File: config.mk
export PLATFORM = asap7
export DESIGN_NAME = rf_wb_driver
export DESIGN_NICKNAME = d
export VERILOG_FILES = /design/src/rtl/rf_wb_driver.sv
export SDC_FILE = /design/constraint.sdc
export NUM_CORES = 1
export LEC_CHECK = 0
export ABC_AREA = 1
export BUFFER_PORTS_ARGS = -buffer_cell BUFx2_ASAP7_75t_R
export CAP_MARGIN = 20
export CORE_MARGIN = 2
export CORE_UTILIZATION = 40
export CORNER = WC
export CTS_BUF_LIST = BUFx2_ASAP7_75t_R BUFx4_ASAP7_75t_R BUFx8_ASAP7_75t_R
export CTS_CLUSTER_DIAMETER = 5
export DETAILED_ROUTE_END_ITERATION = 8
export GPL_ROUTABILITY_DRIVEN = 0
export SLEW_MARGIN = 0
export SYNTH_ARGS = -nofsm -noshare
export SYNTH_HDL_FRONTEND = slang
export SYNTH_SLANG_ARGS = --single-unit
File: constraint.sdc
# times in ps, capacitances in fF
create_clock -name clk -period 525 [get_ports clk]
set_input_delay 105 -clock clk [delete_from_list [all_inputs] [get_ports clk]]
set_output_delay 105 -clock clk [all_outputs]
set_load 0.5 [all_outputs]
File: src/rtl/rf_wb_driver.sv
`default_nettype none
// +----------------------------------------------------------------------------+
// | rf_wb_driver: merges pipeline results and queued load returns (aligned to  |
// | byte lanes) into the register-file write port, with a starvation guard.    |
// | Optional macro RF_WB_SCOREBOARD_EN adds a per-register load-pending map.   |
// | Revision: 1.0                                                              |
// +----------------------------------------------------------------------------+
module rf_wb_driver #(
  parameter int LQ_DEPTH   = 2,
  parameter int STARVE_MAX = 4,
  parameter int ADDR_WIDTH = 5,
  parameter int DATA_WIDTH = 32
) (
  input  logic                    clk,
  input  logic                    rst,
  input  logic                    pipe_valid,
  input  logic [ADDR_WIDTH-1:0]   pipe_waddr,
  input  logic [DATA_WIDTH-1:0]   pipe_wdata,
  output logic                    pipe_stall,
  input  logic                    ld_valid,
  output logic                    ld_ready,
  input  logic [ADDR_WIDTH-1:0]   ld_waddr,
  input  logic [2:0]              ld_op,
  input  logic [1:0]              ld_addr,
  input  logic [DATA_WIDTH-1:0]   ld_rdata,
  output logic [ADDR_WIDTH-1:0]   waddr,
  output logic [DATA_WIDTH/8-1:0] byte_wen,
  output logic [DATA_WIDTH-1:0]   wdata
`ifdef RF_WB_SCOREBOARD_EN
  ,
  input  logic                    ld_issue_valid,
  input  logic [ADDR_WIDTH-1:0]   ld_issue_waddr,
  output logic [31:0]             busy
`endif
);

  localparam int BE_W  = DATA_WIDTH / 8;
  localparam int PTR_W = (LQ_DEPTH > 1) ? $clog2(LQ_DEPTH) : 1;
  localparam int CNT_W = PTR_W + 1;
  localparam int ST_W  = $clog2(STARVE_MAX + 1);
  localparam logic [CNT_W-1:0] C_DEPTH      = CNT_W'(LQ_DEPTH);
  localparam logic [ST_W-1:0]  C_STARVE_MAX = ST_W'(STARVE_MAX);

  logic [ADDR_WIDTH-1:0] r_q_waddr [LQ_DEPTH];
  logic [2:0]            r_q_op    [LQ_DEPTH];
  logic [1:0]            r_q_addr  [LQ_DEPTH];
  logic [DATA_WIDTH-1:0] r_q_rdata [LQ_DEPTH];

  logic [PTR_W-1:0] r_wr_ptr, r_rd_ptr;
  logic [CNT_W-1:0] r_count;
  logic [ST_W-1:0]  r_starve;

  logic w_empty, w_push, w_pop;

  assign w_empty    = (r_count == '0);
  assign ld_ready   = (r_count != C_DEPTH);
  assign pipe_stall = (r_starve == C_STARVE_MAX) && !w_empty;
  // Loads to r0 are acknowledged but never stored.
  assign w_push     = ld_valid && ld_ready && (ld_waddr != '0);
  assign w_pop      = !w_empty && (pipe_stall || !pipe_valid);

  always_ff @(posedge clk) begin
    if (w_push) begin
      r_q_waddr[r_wr_ptr] <= ld_waddr;
      r_q_op[r_wr_ptr]    <= ld_op;
      r_q_addr[r_wr_ptr]  <= ld_addr;
      r_q_rdata[r_wr_ptr] <= ld_rdata;
    end
  end

  always_ff @(posedge clk or negedge rst) begin
    if (!rst) begin
      r_wr_ptr <= '0;
      r_rd_ptr <= '0;
      r_count  <= '0;
      r_starve <= '0;
    end else begin
      if (w_push) r_wr_ptr <= r_wr_ptr + PTR_W'(1);
      if (w_pop)  r_rd_ptr <= r_rd_ptr + PTR_W'(1);
      if (w_push && !w_pop)      r_count <= r_count + CNT_W'(1);
      else if (w_pop && !w_push) r_count <= r_count - CNT_W'(1);
      if (w_empty || w_pop) r_starve <= '0;
      else                  r_starve <= r_starve + ST_W'(1);
    end
  end

  // Byte-lane alignment of the queue head.
  logic [DATA_WIDTH-1:0] w_m, w_sh_r, w_sh_l, w_sh_half, w_raw, w_ld_data;
  logic [1:0]            w_a;
  logic [2:0]            w_op;
  logic [15:0]           w_half;
  logic [BE_W-1:0]       w_ld_be;

  assign w_m       = r_q_rdata[r_rd_ptr];
  assign w_a       = r_q_addr[r_rd_ptr];
  assign w_op      = r_q_op[r_rd_ptr];
  assign w_sh_r    = w_m >> {w_a, 3'b000};
  assign w_sh_l    = w_m << {~w_a, 3'b000};
  assign w_sh_half = w_m >> {w_a[1], 4'b0000};
  assign w_half    = w_sh_half[15:0];

  always_comb begin
    w_raw   = '0;
    w_ld_be = {BE_W{1'b1}};
    case (w_op)
      3'd0: w_raw = {{(DATA_WIDTH-8){w_sh_r[7]}}, w_sh_r[7:0]};
      3'd1: w_raw = {{(DATA_WIDTH-8){1'b0}}, w_sh_r[7:0]};
      3'd2: w_raw = {{(DATA_WIDTH-16){w_half[15]}}, w_half};
      3'd3: w_raw = {{(DATA_WIDTH-16){1'b0}}, w_half};
      3'd4: w_raw = w_m;
      3'd5: begin
        w_raw   = w_sh_l;
        w_ld_be = {BE_W{1'b1}} << (~w_a);
      end
      3'd6: begin
        w_raw   = w_sh_r;
        w_ld_be = {BE_W{1'b1}} >> w_a;
      end
      default: w_ld_be = '0;
    endcase
    w_ld_data = '0;
    for (int i = 0; i < BE_W; i++) begin
      w_ld_data[8*i +: 8] = w_raw[8*i +: 8] & {8{w_ld_be[i]}};
    end
  end

  always_ff @(posedge clk or negedge rst) begin
    if (!rst) begin
      waddr    <= '0;
      byte_wen <= '0;
      wdata    <= '0;
    end else if (w_pop) begin
      waddr    <= r_q_waddr[r_rd_ptr];
      byte_wen <= w_ld_be;
      wdata    <= w_ld_data;
    end else if (pipe_valid) begin
      waddr    <= pipe_waddr;
      byte_wen <= {BE_W{1'b1}};
      wdata    <= pipe_wdata;
    end else begin
      waddr    <= '0;
      byte_wen <= '0;
      wdata    <= '0;
    end
  end

`ifdef RF_WB_SCOREBOARD_EN
  logic [31:0] w_busy_set, w_busy_clr;

  always_comb begin
    w_busy_set = '0;
    w_busy_clr = '0;
    if (ld_issue_valid && (ld_issue_waddr != '0)) w_busy_set[ld_issue_waddr] = 1'b1;
    if (w_pop) w_busy_clr[r_q_waddr[r_rd_ptr]] = 1'b1;
  end

  // Set is applied after clear so a same-cycle re-issue keeps the bit.
  always_ff @(posedge clk or negedge rst) begin
    if (!rst) busy <= '0;
    else      busy <= (busy & ~w_busy_clr) | w_busy_set;
  end
`endif

endmodule
`default_nettype wire

File: asap7_excerpts/config.mk
# Excerpt of asap7/config.mk
# A value set with ?= is a default, which the design's own settings replace.
export DONT_USE_CELLS          = *x1p*_ASAP7* *xp*_ASAP7*
export DONT_USE_CELLS          += SDF* ICG*
export PLACE_DENSITY ?= 0.60
export MIN_ROUTING_LAYER       ?= M2
export MIN_CLK_ROUTING_LAYER   ?= M4
export MAX_ROUTING_LAYER       ?= M7
File: asap7_excerpts/tech.lef
# Excerpt of asap7/lef/asap7_tech_1x_201209.lef
LAYER M2
  TYPE ROUTING ;
  DIRECTION HORIZONTAL ;
  WIDTH 0.018 ;
  PITCH 0.045 0.036 ;
END M2
LAYER M3
  TYPE ROUTING ;
  DIRECTION VERTICAL ;
  PITCH 0.036 ;
  WIDTH 0.018 ;
END M3
LAYER M4
  TYPE ROUTING ;
  DIRECTION HORIZONTAL ;
  PITCH 0.048 ;
  WIDTH 0.024 ;
END M4
LAYER M5
  TYPE ROUTING ;
  DIRECTION VERTICAL ;
  PITCH 0.048 ;
  WIDTH 0.024 ;
END M5
LAYER M6
  TYPE ROUTING ;
  DIRECTION HORIZONTAL ;
  PITCH 0.064 ;
  WIDTH 0.032 ;
END M6
LAYER M7
  TYPE ROUTING ;
  DIRECTION VERTICAL ;
  PITCH 0.064 ;
  WIDTH 0.032 ;
  TYPE ROUTING ;
  DIRECTION VERTICAL ;
END M7
# Excerpt of asap7/lef/asap7sc7p5t_28_R_1x_220121a.lef
SITE asap7sc7p5t
  CLASS CORE ;
  SIZE 0.054 BY 0.270 ;
END asap7sc7p5t
File: asap7_excerpts/setRC.tcl
# Excerpt of asap7/setRC.tcl
# kohm/um and fF/um, for estimates until the routed wires are extracted.
set_layer_rc -layer M2 -resistance 4.62311E-02 -capacitance 1.84542E-01
set_layer_rc -layer M3 -resistance 3.63251E-02 -capacitance 1.53955E-01
set_layer_rc -layer M4 -resistance 2.03083E-02 -capacitance 1.89434E-01
set_layer_rc -layer M5 -resistance 1.93005E-02 -capacitance 1.71593E-01
set_layer_rc -layer M6 -resistance 1.18619E-02 -capacitance 1.76146E-01
set_layer_rc -layer M7 -resistance 1.25311E-02 -capacitance 1.47030E-01
set_wire_rc -signal -resistance 3.23151E-02 -capacitance 1.73323E-01
set_wire_rc -clock -resistance 5.13971E-02 -capacitance 1.44549E-01
File: asap7_excerpts/cells.lib
/* An excerpt, not the whole library; the values are those that the flow read. Cells: for some kinds
   of gate, the type with the most instances after synthesis of the first run. It also covers part
   of the worst setup path after synthesis of the first run. Delay tables are given for some arcs of
   that path, cut to the rows and columns near its slews and loads. Units and nominal conditions,
   the same in each file, are given once. Everything else is left out. */
/* asap7/lib/NLDM/asap7sc7p5t_AO_RVT_SS_nldm_211120.lib.gz */
library (asap7sc7p5t_AO_RVT_SS_nldm_211120) {
  delay_model : table_lookup;
  capacitive_load_unit (1,ff);
  leakage_power_unit : "1pW";
  time_unit : "1ps";
  voltage_unit : "1V";
  input_threshold_pct_fall : 50;
  input_threshold_pct_rise : 50;
  nom_temperature : 100;
  nom_voltage : 0.63;
  output_threshold_pct_fall : 50;
  output_threshold_pct_rise : 50;
  slew_lower_threshold_pct_fall : 10;
  slew_lower_threshold_pct_rise : 10;
  slew_upper_threshold_pct_fall : 90;
  slew_upper_threshold_pct_rise : 90;
  operating_conditions (PVT_0P63V_100C) {
    process : 1;
    temperature : 100;
    voltage : 0.63;
  }
  lu_table_template (delay_template_7x7_x1) {
    variable_1 : input_net_transition;
    variable_2 : total_output_net_capacitance;
  }
  cell (AO21x1_ASAP7_75t_R) {
    area : 0.08748;
    leakage_power () {
      value : 1595.57;
    }
    pin (Y) {
      direction : output;
      function : "(A1 * A2) + (B)";
    }
    pin (A1) {
      direction : input;
      capacitance : 0.514506;
    }
    pin (A2) {
      direction : input;
      capacitance : 0.528252;
    }
    pin (B) {
      direction : input;
      capacitance : 0.529141;
    }
  }
  cell (AOI21x1_ASAP7_75t_R) {
    area : 0.11664;
    pin (Y) {
      direction : output;
      function : "(!A1 * !B) + (!A2 * !B)";
      timing () {
        related_pin : "A2";
        timing_sense : negative_unate;
        timing_type : combinational;
        cell_rise (delay_template_7x7_x1) {
          index_1 ("20, 40, 80");
          index_2 ("1.44, 2.88, 5.76");
          values ( \
            "23.4439, 32.6812, 50.951", \
            "28.1972, 37.7186, 55.9967", \
            "34.9589, 46.445, 66.3129" \
          );
        }
      }
    }
    pin (A1) {
      direction : input;
      capacitance : 1.02945;
    }
    pin (A2) {
      direction : input;
      capacitance : 0.885352;
    }
    pin (B) {
      direction : input;
      capacitance : 1.06635;
    }
  }
}
/* asap7/lib/NLDM/asap7sc7p5t_INVBUF_RVT_SS_nldm_220122.lib.gz */
library (asap7sc7p5t_INVBUF_RVT_SS_nldm_211120) {
  lu_table_template (delay_template_7x7_x1) {
    variable_1 : input_net_transition;
    variable_2 : total_output_net_capacitance;
  }
  cell (BUFx6f_ASAP7_75t_R) {
    area : 0.1458;
    pin (Y) {
      direction : output;
      function : "A";
      timing () {
        related_pin : "A";
        timing_sense : positive_unate;
        timing_type : combinational;
        cell_rise (delay_template_7x7_x1) {
          index_1 ("40, 80, 160");
          index_2 ("5.76, 11.52");
          values ( \
            "36.4116, 43.1712", \
            "45.89, 52.7456", \
            "59.2984, 66.3618" \
          );
        }
      }
    }
    pin (A) {
      direction : input;
      capacitance : 1.11924;
    }
  }
}
/* asap7/lib/NLDM/asap7sc7p5t_OA_RVT_SS_nldm_211120.lib.gz */
library (asap7sc7p5t_OA_RVT_SS_nldm_211120) {
  lu_table_template (delay_template_7x7_x1) {
    variable_1 : input_net_transition;
    variable_2 : total_output_net_capacitance;
  }
  cell (OAI21x1_ASAP7_75t_R) {
    area : 0.11664;
    pin (Y) {
      direction : output;
      function : "(!A1 * !A2) + (!B)";
      timing () {
        related_pin : "A2";
        timing_sense : negative_unate;
        timing_type : combinational;
        cell_rise (delay_template_7x7_x1) {
          index_1 ("40, 80, 160");
          index_2 ("2.88, 5.76");
          values ( \
            "37.8724, 56.1437", \
            "46.5346, 66.335", \
            "58.6975, 82.664" \
          );
        }
      }
    }
    pin (A1) {
      direction : input;
      capacitance : 1.02824;
    }
    pin (A2) {
      direction : input;
      capacitance : 0.874367;
    }
    pin (B) {
      direction : input;
      capacitance : 1.16756;
    }
  }
}
/* asap7/lib/NLDM/asap7sc7p5t_SEQ_RVT_SS_nldm_220123.lib */
library (asap7sc7p5t_SEQ_RVT_SS_nldm_220123) {
  lu_table_template (delay_template_7x7) {
    variable_1 : input_net_transition;
    variable_2 : total_output_net_capacitance;
  }
  cell (DFFASRHQNx1_ASAP7_75t_R) {
    area : 0.37908;
    pin (QN) {
      direction : output;
      function : "IQN";
      timing () {
        related_pin : "CLK";
        timing_sense : non_unate;
        timing_type : rising_edge;
        cell_fall (delay_template_7x7) {
          index_1 ("5, 10");
          index_2 ("0.72, 1.44, 2.88, 5.76");
          values ( \
            "80.3453, 89.6984, 103.894, 124.444", \
            "82.1774, 91.5516, 105.75, 126.286" \
          );
        }
      }
    }
    pin (CLK) {
      direction : input;
      capacitance : 0.433982;
    }
    pin (D) {
      direction : input;
      capacitance : 0.527811;
    }
    pin (RESETN) {
      direction : input;
      capacitance : 0.704025;
    }
    pin (SETN) {
      direction : input;
      capacitance : 1.02641;
    }
    ff (IQN,IQNN) {
      clear : "!SETN";
      clocked_on : "CLK";
      next_state : "!D";
      preset : "!RESETN";
    }
  }
  cell (DFFHQNx1_ASAP7_75t_R) {
    area : 0.2916;
    leakage_power () {
      value : 3148.24;
    }
    pin (QN) {
      direction : output;
      function : "IQN";
    }
    pin (CLK) {
      direction : input;
      capacitance : 0.446638;
    }
    pin (D) {
      direction : input;
      capacitance : 0.524726;
    }
    ff (IQN,IQNN) {
      clocked_on : "CLK";
      next_state : "!D";
    }
  }
}
/* asap7/lib/NLDM/asap7sc7p5t_SIMPLE_RVT_SS_nldm_211120.lib.gz */
library (asap7sc7p5t_SIMPLE_RVT_SS_nldm_211120) {
  lu_table_template (delay_template_7x7_x1) {
    variable_1 : input_net_transition;
    variable_2 : total_output_net_capacitance;
  }
  cell (AND2x2_ASAP7_75t_R) {
    area : 0.08748;
    pin (Y) {
      direction : output;
      function : "(A * B)";
      timing () {
        related_pin : "A";
        timing_sense : positive_unate;
        timing_type : combinational;
        cell_fall (delay_template_7x7_x1) {
          index_1 ("20, 40");
          index_2 ("1.44, 2.88");
          values ( \
            "34.9035, 39.6551", \
            "42.3114, 47.0452" \
          );
        }
      }
    }
    pin (A) {
      direction : input;
      capacitance : 0.447496;
    }
    pin (B) {
      direction : input;
      capacitance : 0.490388;
    }
  }
  cell (NAND2x1_ASAP7_75t_R) {
    area : 0.08748;
    leakage_power () {
      value : 1019.9;
    }
    pin (Y) {
      direction : output;
      function : "(!A) + (!B)";
      timing () {
        related_pin : "B";
        timing_sense : negative_unate;
        timing_type : combinational;
        cell_rise (delay_template_7x7_x1) {
          index_1 ("20, 40");
          index_2 ("0.72, 1.44, 2.88");
          values ( \
            "17.548, 22.3197, 31.8669", \
            "23.1055, 29.3877, 39.2225" \
          );
        }
      }
    }
    pin (A) {
      direction : input;
      capacitance : 0.924899;
    }
    pin (B) {
      direction : input;
      capacitance : 0.924444;
    }
  }
  cell (NOR2x1_ASAP7_75t_R) {
    area : 0.08748;
    leakage_power () {
      value : 1352.53;
    }
    pin (Y) {
      direction : output;
      function : "(!A * !B)";
    }
    pin (A) {
      direction : input;
      capacitance : 0.940205;
    }
    pin (B) {
      direction : input;
      capacitance : 0.955654;
    }
  }
}
After elaboration in Yosys (flattened, before gate mapping)
Memories as Yosys holds them, arrays and structs flattened.
Cells that the tools add are included.

word-level totals
  register bits = 48
  bits in latches = 0
  RAM bits = 84
  ROM bits = 0
  input bits = 83
  word-level logic and storage cells = 64
  memories kept = 4

memory list
  name       words  bits a word  rd ports  clocked after memory_dff  wr ports  RTL line  source
  r_q_rdata  2      32           1         0                         1         47        logic [DATA_WIDTH-1:0] r_q_rdata [LQ_DEPTH];
  r_q_waddr  2      5            1         0                         1         44        logic [ADDR_WIDTH-1:0] r_q_waddr [LQ_DEPTH];
  r_q_op     2      3            1         0                         1         45        logic [2:0] r_q_op [LQ_DEPTH];
  r_q_addr   2      2            1         0                         1         46        logic [1:0] r_q_addr [LQ_DEPTH];

operators by class
  add/sub/neg operators = 5
  multipliers = 0
  divide/modulo/power cells = 0
  $lt $le $gt $ge = 0
  equality and inequality tests = 8
  shift-type cells = 5
  mux-type cells = 13
  bitwise logic cells = 5
  reduce and logical (&&, ||, !) cells = 17

operators with widths
  cell                 count
  $pmux 32 s7          1
  $mux 32              2
  $and 8x8->8          4
  $shl 32x5->32        1
  $shr 32x5->16        1
  $shr 32x5->32        1
  $eq 3x3->1 const B   4
  $pmux 4 s3           1
  $mux 5               2
  $mux 4               2
  $eq 3x2->1 const B   2
  $logic_and 1x1->1    6
  $reduce_bool 5->1    1
  $reduce_or 5->1      1
  $logic_not 1->1      4
  $mux 2               2
  $shl 4x2->4 const A  1
  $shr 4x2->4 const A  1
  $add 3x1->3 const B  1
  $eq 3x1->1 const B   1
  $logic_not 3->1      1
  $mux 3               1
  $add 1x1->1 const B  2
  $add 2x1->2 const B  1
  7 further kinds      9

Logic depth before layout (Yosys ltp)
Gate-level depths: netlist of the first run.

  depth in word-level cells = 8
  gate-level depth with buffers = 11
  depth with buffers taken out = 10

Least setup slack after synthesis of the first run
No wires, ideal clock.

  path kind = register -> register
  from = reg r_rd_ptr
  to = reg wdata[18]
  library setup time = 36.4 ps
  data arrival time = 481.4 ps
  path slack = 7.2 ps
  stages on the path, launching flop included = 11
  cell sequence = DFFASRHQNx1 > BUFx3 > AND2x2 > AOI21x1 > NAND2x1 > AOI21x1 > NOR2x2 > OAI21x1 > BUFx6f > OAI21x1 > NAND2x1

between the ends
  longest elaborated chain between the ends = 6
  elaborated cells on any way between the ends = 21
  those cells by class = 6 x eq/ne; 5 x shift; 3 x mux; 2 x bitwise; 2 x reduce/logical; 3 x memory

RTL lines
  element                                            RTL line  source
  start, declared                                    49        logic [PTR_W-1:0] r_wr_ptr, r_rd_ptr;
  start signal, assigned                             79        if (w_pop) r_rd_ptr <= r_rd_ptr + PTR_W'(1);
  $mem_v2 2x2 / $mem_v2 2x3 (equally long branches)  --
  $not 2->2, or another cell as far along            98, 113
  $shl 32x5->32, or another cell as far along        98        assign w_sh_l = w_m << {~w_a, 3'b000};
  $pmux 32 s7 / $pmux 4 s3 (equally long branches)   105       case (w_op)
  $and 8x8->8 *                                      123       w_ld_data[8*i +: 8] = w_raw[8*i +: 8] & {8{w_ld_be[i]}};
  $mux 32 *                                          132       end else if (w_pop) begin
  end signal, assigned                               135       wdata <= w_ld_data;
  end signal, assigned                               139       wdata <= pipe_wdata;
  end, declared                                      28        output logic [DATA_WIDTH-1:0] wdata

Every way passes the cells marked *; elsewhere a longest branch is shown, timed or not.
A chain may end at the register's enable or synchronous reset.

Worst setup path after layout of the first run
  from = reg r_rd_ptr
  to = reg wdata[17]

Same word-level chain as after synthesis.

Use of the excerpt's cells after synthesis of the first run
instances and area
  library cell      count  area (um2)
  NAND2x1           215    18.808
  NOR2x1            126    11.022
  AO21x1            110    9.623
  AOI21x1           88     10.264
  DFFHQNx1          84     24.494
  OAI21x1           74     8.631
  DFFASRHQNx1       48     18.196
  AND2x2            46     4.024
  BUFx6f            2      0.292
  other types (17)  182    13.209
  all cells         975    118.565

Worst setup path after synthesis of the first run, arc by arc
No wires, ideal clock.

start of the path
  path kind = register -> register
  launch clock arrival = 0.0 ps

arc by arc
  library cell  arc        edges         slew at the input (ps)  fanout  output load (fF)  arc delay (ps)
  DFFASRHQNx1   CLK to QN  rise to fall  0.0                     4       2.76              100.8
  BUFx3         A to Y     fall to fall  58.8                    10      7.37              54.2
  AND2x2        A to Y     fall to fall  32.7                    1       1.06              38.4
  AOI21x1       B to Y     fall to rise  13.9                    4       3.79              37.6
  NAND2x1       B to Y     rise to fall  67.0                    2       1.77              29.5
  AOI21x1       A2 to Y    fall to rise  36.1                    2       2.80              36.2
  NOR2x2        B to Y     rise to fall  61.5                    9       7.93              46.7
  OAI21x1       A2 to Y    fall to rise  53.8                    4       4.29              50.0
  BUFx6f        A to Y     rise to rise  85.1                    10      10.28             52.1
  OAI21x1       A1 to Y    rise to fall  32.4                    1       0.92              17.7
  NAND2x1       B to Y     fall to rise  27.4                    1       0.53              18.2

at the end point
  data arrival time = 481.4 ps
  required time = 488.6 ps
  path slack = 7.2 ps

==> results of run 1 <==
## registers in the layout (all words and copies together) (netlist names)
| register | count |
|---|---|
| byte_wen | 4 |
| r_count | 2 |
| r_wr_ptr | 1 |
| waddr | 5 |
| r_rd_ptr | 1 |
| r_starve | 3 |
| r_q_op | 6 |
| r_q_waddr | 10 |
| wdata | 32 |
| r_q_addr | 4 |
| r_q_rdata | 64 |
## synth_stat cells (3+ instances only)
cell,count,area share (%)
DFFASRHQNx1,48,15
AND2x2,46,3.4
NAND2x1,215,16
XOR2x2,6,0.81
NAND3x1,6,0.81
INVx1,79,2.9
AO21x1,110,8.1
INVx2,3,0.15
NOR3x1,3,0.41
OR2x2,5,0.37
OAI21x1,74,7.3
OA21x2,3,0.26
AND3x1,8,0.59
AOI21x1,88,8.7
BUFx2,50,3.1
BUFx3,5,0.37
NOR2x1,126,9.3
DFFHQNx1,84,21
AO32x1,5,0.49
## per-stage QoR
step	TNS [ps]	cell area [sq um]	util, %	setup WS, ps
final	0	144	49.4	23.7
after global routing	-2.15	144	49.4	-1.10
after CTS	0	142	48.9	12.8
after detailed placement	0	137	47.0	3.01
after global placement	0	137	47.0	8.04
after floorplan	0	121	-	7.20
## logic make-up after synthesis
group,count (synthesis),share of synthesized area (%)
AOI/OAI and AO/OA,282,25.0
xor gates and xnor gates,6,0.812
buffers and inverters,140,6.85
DFF,132,36.0
other,1,0.0369
and+or+nand+nor,414,31.2
## cells in the final DEF (no fill, tap or decap), drive strengths merged
cell       instances
BUF              242
NAND2            216
NOR2             128
AO21             110
INV               92
AOI21             88
DFFHQN            84
OAI21             74
DFFASRHQN         48
TIEHI             48
AND2              46
AND3               8
NAND3              6
XOR2               6
AO32               5
OR2                5
CKINVDC            4
NOR3               3
OA21               3
OR3                2
AOI22              2
## how the worst max path moves through the flow
stage	cells past startpoint	end	from	slack, ps
3_5_place_dp	10	wdata[17]$_DFF_PN0_	r_rd_ptr$_DFFE_PN0P_	3
6_report	12	wdata[17]$_DFF_PN0_	r_rd_ptr$_DFFE_PN0P_	24
5_1_grt	11	wdata[25]$_DFF_PN0_	r_rd_ptr$_DFFE_PN0P_	-1
4_1_cts	11	wdata[29]$_DFF_PN0_	r_rd_ptr$_DFFE_PN0P_	13
2_1_floorplan	10	wdata[18]$_DFF_PN0_	r_rd_ptr$_DFFE_PN0P_	7
3_3_place_gp	9	wdata[30]$_DFF_PN0_	r_rd_ptr$_DFFE_PN0P_	8
## layer usage
layer / part of all wire (%) / routed length [microns] / vias up
M1: - / - / 3524
M2: 44 / 1250 / 4643
M3: 44 / 1260 / 391
M4: 8.3 / 237 / 80
M5: 3.6 / 103 / 0
M6: 0 / 0 / 0
M7: 0 / 0 / -
## layout make-up
cell class	instances	area [sq um]	share of cell area [%]
clock inverters	14	2.32	1.61
well taps	126	3.67	2.55
clock buffers	18	2.97	2.07
flip-flops and latches	132	42.7	29.7
tie cells	48	2.10	1.46
repair buffers	224	18.5	12.9
inverters	82	3.67	2.55
multi-input cells	702	67.9	47.2
## repair_timing
action / in CTS / in global routing
hold buffers: 0 / 1
setup buffers: 2 / 10
gates cloned: 1 / 1
setup endpoints to repair: 2 / 27
pin swaps: 0 / 5
endpoints found under the hold margin: 0 / 4
resized for setup: 1 / 13
==> reports/qor.yml, run 1 <==
grt:
  grt_pass1_wl_microns: 4370
  busiest_layer: "M2"
  grt_max_degree: 51
  m2_usage_pct: 18.7
  grt_usage_pct: 7.63
  grt_pass1_vias: 7809
  grt-ovfl-total: 0
  grtUsagem4_pct: 2.77
  use_m3_pct: 13.7
routing:
  postRouteAntennaNets: 0
  wl_per_cell_microns: 2.12
  vias_per_cell: 6.42
  vias: 8638
  dr.pass1.iters: 4
  dr.first_iter.drc_count: 122
  finalWirelength_microns: 2850
  drc: 0
setup_path:
  cp.buffers_inverters: 3
  cpPeakStageDelay_ps: 95
  rrSetupSlack_ps: 24
  path_cells: "BUFx3 -> BUFx6f -> NAND2x1 -> OAI21x1 -> NOR2x1 -> NAND2x2 -> BUFx2 -> NOR2x1 -> AOI21x1 -> NAND2x1 -> OAI21x1 -> NAND2x1"
  cpMostUsedCell: "NAND2x1"
  critical_path_peak_fanout: 8
  critPathTopFamily: "simple AND/OR/NAND/NOR gates"
  cp_slowest_cell: "DFFASRHQNx1"
  crit_path_end_kind: "flop"
  worstRegToRegCells: 12
  start_kind: "flop"
  required_ps: 611
  worstReg2RegStart: "r_rd_ptr$_DFFE_PN0P_"
  reg2reg_to: "wdata[17]$_DFF_PN0_"
  critPathArrivalTime_ps: 587
  critPathKind: "flop to flop"
clock_tree:
  ctsHtreeMaxLevel: 4
  cts.clk_slew.worst_paths_ps: 26
  cts_root_buf: "BUFx4"
  cts_sinks: 132
  clock_path_buffers: 2
  cts_tree: "done"
  cts_buffers: 17
  clkLatencyLatePin_ps: 118
timing:
  slew_violations: 0
  fin_crit_ps: 501
  skew_ps: 8.15
  hold_violations: 0
  relSlewSlack_pct: 57.2
  clock.fmax_ghz: 1.99
  holdWs_ps: 14.3
  finalSetupViolCount: 0
  worst_slew_pin_slew_ps: 137
  period_share_pct: 95.5
hold_path:
  hold_start: "pipe_waddr[3]"
  whs_endpoint: "waddr[3]$_DFF_PN0_"
  hold_depth: 2
  hold_path.class: "input port to flop"
synthesis:
  avgSynthCellArea_sq_um: 0.122
  synth_cells: 975
  netlist_area_sq_um: 119
  synthFlopType: "DFFHQNx1"
  ys_seq_elements: 132
  synth_cell_type_count: 26
  async_flop_share_pct: 36.4
  ys_warn_count: 1
  ys_seq_area_share_pct: 36.0
final_layout:
  drive_gt1_share_pct: 26.9
  syn2layout_area_growth_pct: 21.3
  diodes: 0
  fin_cells: 1346
  nFillCells: 1632
  fin_nets: 1290
die:
  pin_count: 126
  dieArea_sq_um: 450
  start_util_pct: 40.7
  fp.dieW_microns: 21.2
  row_count: 63
  die-height_microns: 21.2
  core_area_sq_um: 291
place:
  numPortBuffers: 125
  hpwl_microns: 2230
  place_inst: 1299
job:
  drv_cap: 0
run_status:
  status: "complete, no violations"
Power of run 1 is left out: the tool's default activity adds up to more than one toggle a clock period on the data nets, which glitch-free logic cannot reach.
==> inputs of run 2 (changes only) <==
Settings changed: BUFFER_PORTS_ARGS -buffer_cell BUFx2_ASAP7_75t_R to -buffer_cell BUFx4_ASAP7_75t_R, GPL_TIMING_DRIVEN from default to 0.
==> run 2 against run 1 <==
Net effect:
- register-to-register slack worse by 10 ps
- wire length rose by 11%
- first-iteration DRC count up 5.7%
- global-route usage grew 0.82 points
- sequential share of layout area fell by 0.86 points
- critical path type unchanged
- largest cell class unchanged
==> reports/qor.yml, run 2 (synthesis results as in run 1) <==
run_status:
  status: "complete, no violations"
final_layout:
  regArea_sq_um: 42.7
  drive_gt1_share_pct: 27.6
  syn2layout_area_growth_pct: 25.0
  top_regs: "r_q_rdata: 64 flops, wdata: 32 flops, r_q_waddr: 10 flops"
  diodes: 0
  nFillCells: 1643
  largest-register: "r_q_rdata"
  multi_input_area_sq_um: 68.6
  mostFrequentLayoutCell: "NAND2x1"
  largest_reg_flops: 64
  mostFrequentLayoutCells: "NAND2x1 (208), BUFx4 (125), NOR2x1 (119), AO21x1 (110), AOI21x1 (88)"
  fin_nets: 1289
setup_path:
  critPathArrivalTime_ps: 593
  critPathTopFamily: "buffers and inverters"
  start_kind: "flop"
  critPathKind: "flop to flop"
  crit_path_end_kind: "flop"
  cp_slowest_cell: "DFFASRHQNx1"
  critical_path_peak_fanout: 10
  cpPeakStageDelay_ps: 88
  cp.buffers_inverters: 4
  required_ps: 606
  path_cells: "BUFx6f -> BUFx3 -> AND2x2 -> NOR2x1 -> NOR2x2 -> INVx2 -> BUFx4f -> AOI21x1 -> AOI21x1 -> NAND2x1 -> NOR2x1 -> OAI21x1"
clock_tree:
  cts_tree: "done"
  clkLatencyLatePin_ps: 118
  cts_buffers: 17
  cts_sinks: 132
  cts_root_buf: "BUFx4"
  clock_path_buffers: 2
  ctsHtreeMaxLevel: 4
  cts.clk_slew.worst_paths_ps: 27
job:
  drv_cap: 0
routing:
  wl_per_cell_microns: 2.36
  finalWirelength_microns: 3170
  drc: 0
  vias: 8951
  postRouteAntennaNets: 0
  dr.first_iter.drc_count: 129
  dr.pass1.iters: 4
  vias_per_cell: 6.66
die:
  die-height_microns: 21.2
  start_util_pct: 40.7
  pin_count: 126
  row_count: 63
  fp.dieW_microns: 21.2
  core_area_sq_um: 291
  dieArea_sq_um: 450
grt:
  grt_pass1_vias: 7973
  grt-ovfl-total: 0
  grt_max_degree: 49
  grt_pass1_wl_microns: 4710
  grt_usage_pct: 8.45
place:
  dp_slack_ps: -76.5
  hpwl_microns: 2390
  numPortBuffers: 124
timing:
  worst_slew_pin_slew_ps: 191
  relSlewSlack_pct: 40.3
  setup_ws_ps: 13.5
  skew_ps: 9.28
  fin_crit_ps: 511
  clock.fmax_ghz: 1.96
  hold_violations: 0
  period_share_pct: 97.4
  slew_violations: 0
  finalSetupViolCount: 0
hold_path:
  hold_path.class: "input port to async pin"
-- run 2: changes by cell type in the layout (fill, tap and decap cells not counted), sizes merged --
cell / delta
INV: -1
BUF: -1
CKINVDC: +1
-- run 2: path summary, 6_finish.rpt --
kind | depth (start not counted) | start | endpoint | slack [ps]
setup / recovery | 12 | r_rd_ptr$_DFFE_PN0P_ | wdata[13]$_DFF_PN0_ | 14
hold / removal | 1 | rst | wdata[25]$_DFF_PN0_ | 16
setup reg to reg | 12 | r_rd_ptr$_DFFE_PN0P_ | wdata[13]$_DFF_PN0_ | 14
hold reg to reg | 2 | r_q_rdata[0][23]$_DFFE_PP_ | r_q_rdata[0][23]$_DFFE_PP_ | 98
max in group asynchronous | 1 | rst | wdata[24]$_DFF_PN0_ | 443
min in group clk | 3 | pipe_wdata[7] | wdata[7]$_DFF_PN0_ | 24
-- run 2: layer usage --
layer	GRT usage, %	wire length, microns	up-vias
M1	-	-	3522
M2	19.9	1300	4892
M3	16.7	1530	455
M4	2.64	257	82
M5	1.86	89	0
M6	0	0	0
M7	0	0	-
-- run 2: through the flow --
stage                     utilization, %  std cells  setup TNS (ps)  hold WS (ps)  instance area (sq um)
final                               50.9       1345               0          16.4                    148
after global routing                50.9       1345         -0.0659          16.1                    148
after floorplan                        -       1022               0          76.8                    121
after global placement              47.0       1272           -1751          96.7                    137
after detailed placement            47.0       1272           -1792          97.5                    137
after CTS                           50.1       1328               0          21.6                    146
-- run 2: layout make-up --
cell class / instances / share of cell area [%]
Clock inverter: 14 / 1.68
Buffer: 58 / 3.61
Inverter: 82 / 2.52
Tap cell: 126 / 2.48
Tie cell: 48 / 1.42
Timing Repair Buffer: 165 / 11.1
Multi-Input combinational cell: 702 / 46.3
Sequential cell: 132 / 28.8
Clock buffer: 18 / 2.08
-- run 2: repair_timing --
| action | in CTS | in global routing |
|---|---|---|
| gates cloned | 1 | 2 |
| gates resized for setup | 37 | 32 |
| pin swaps | 8 | 13 |
| hold endpoints to repair | 0 | 0 |
| hold buffers | 0 | 0 |
| endpoints found under the setup margin | 34 | 32 |
| setup buffers | 23 | 15 |
Power of run 2 is left out for the same reason.
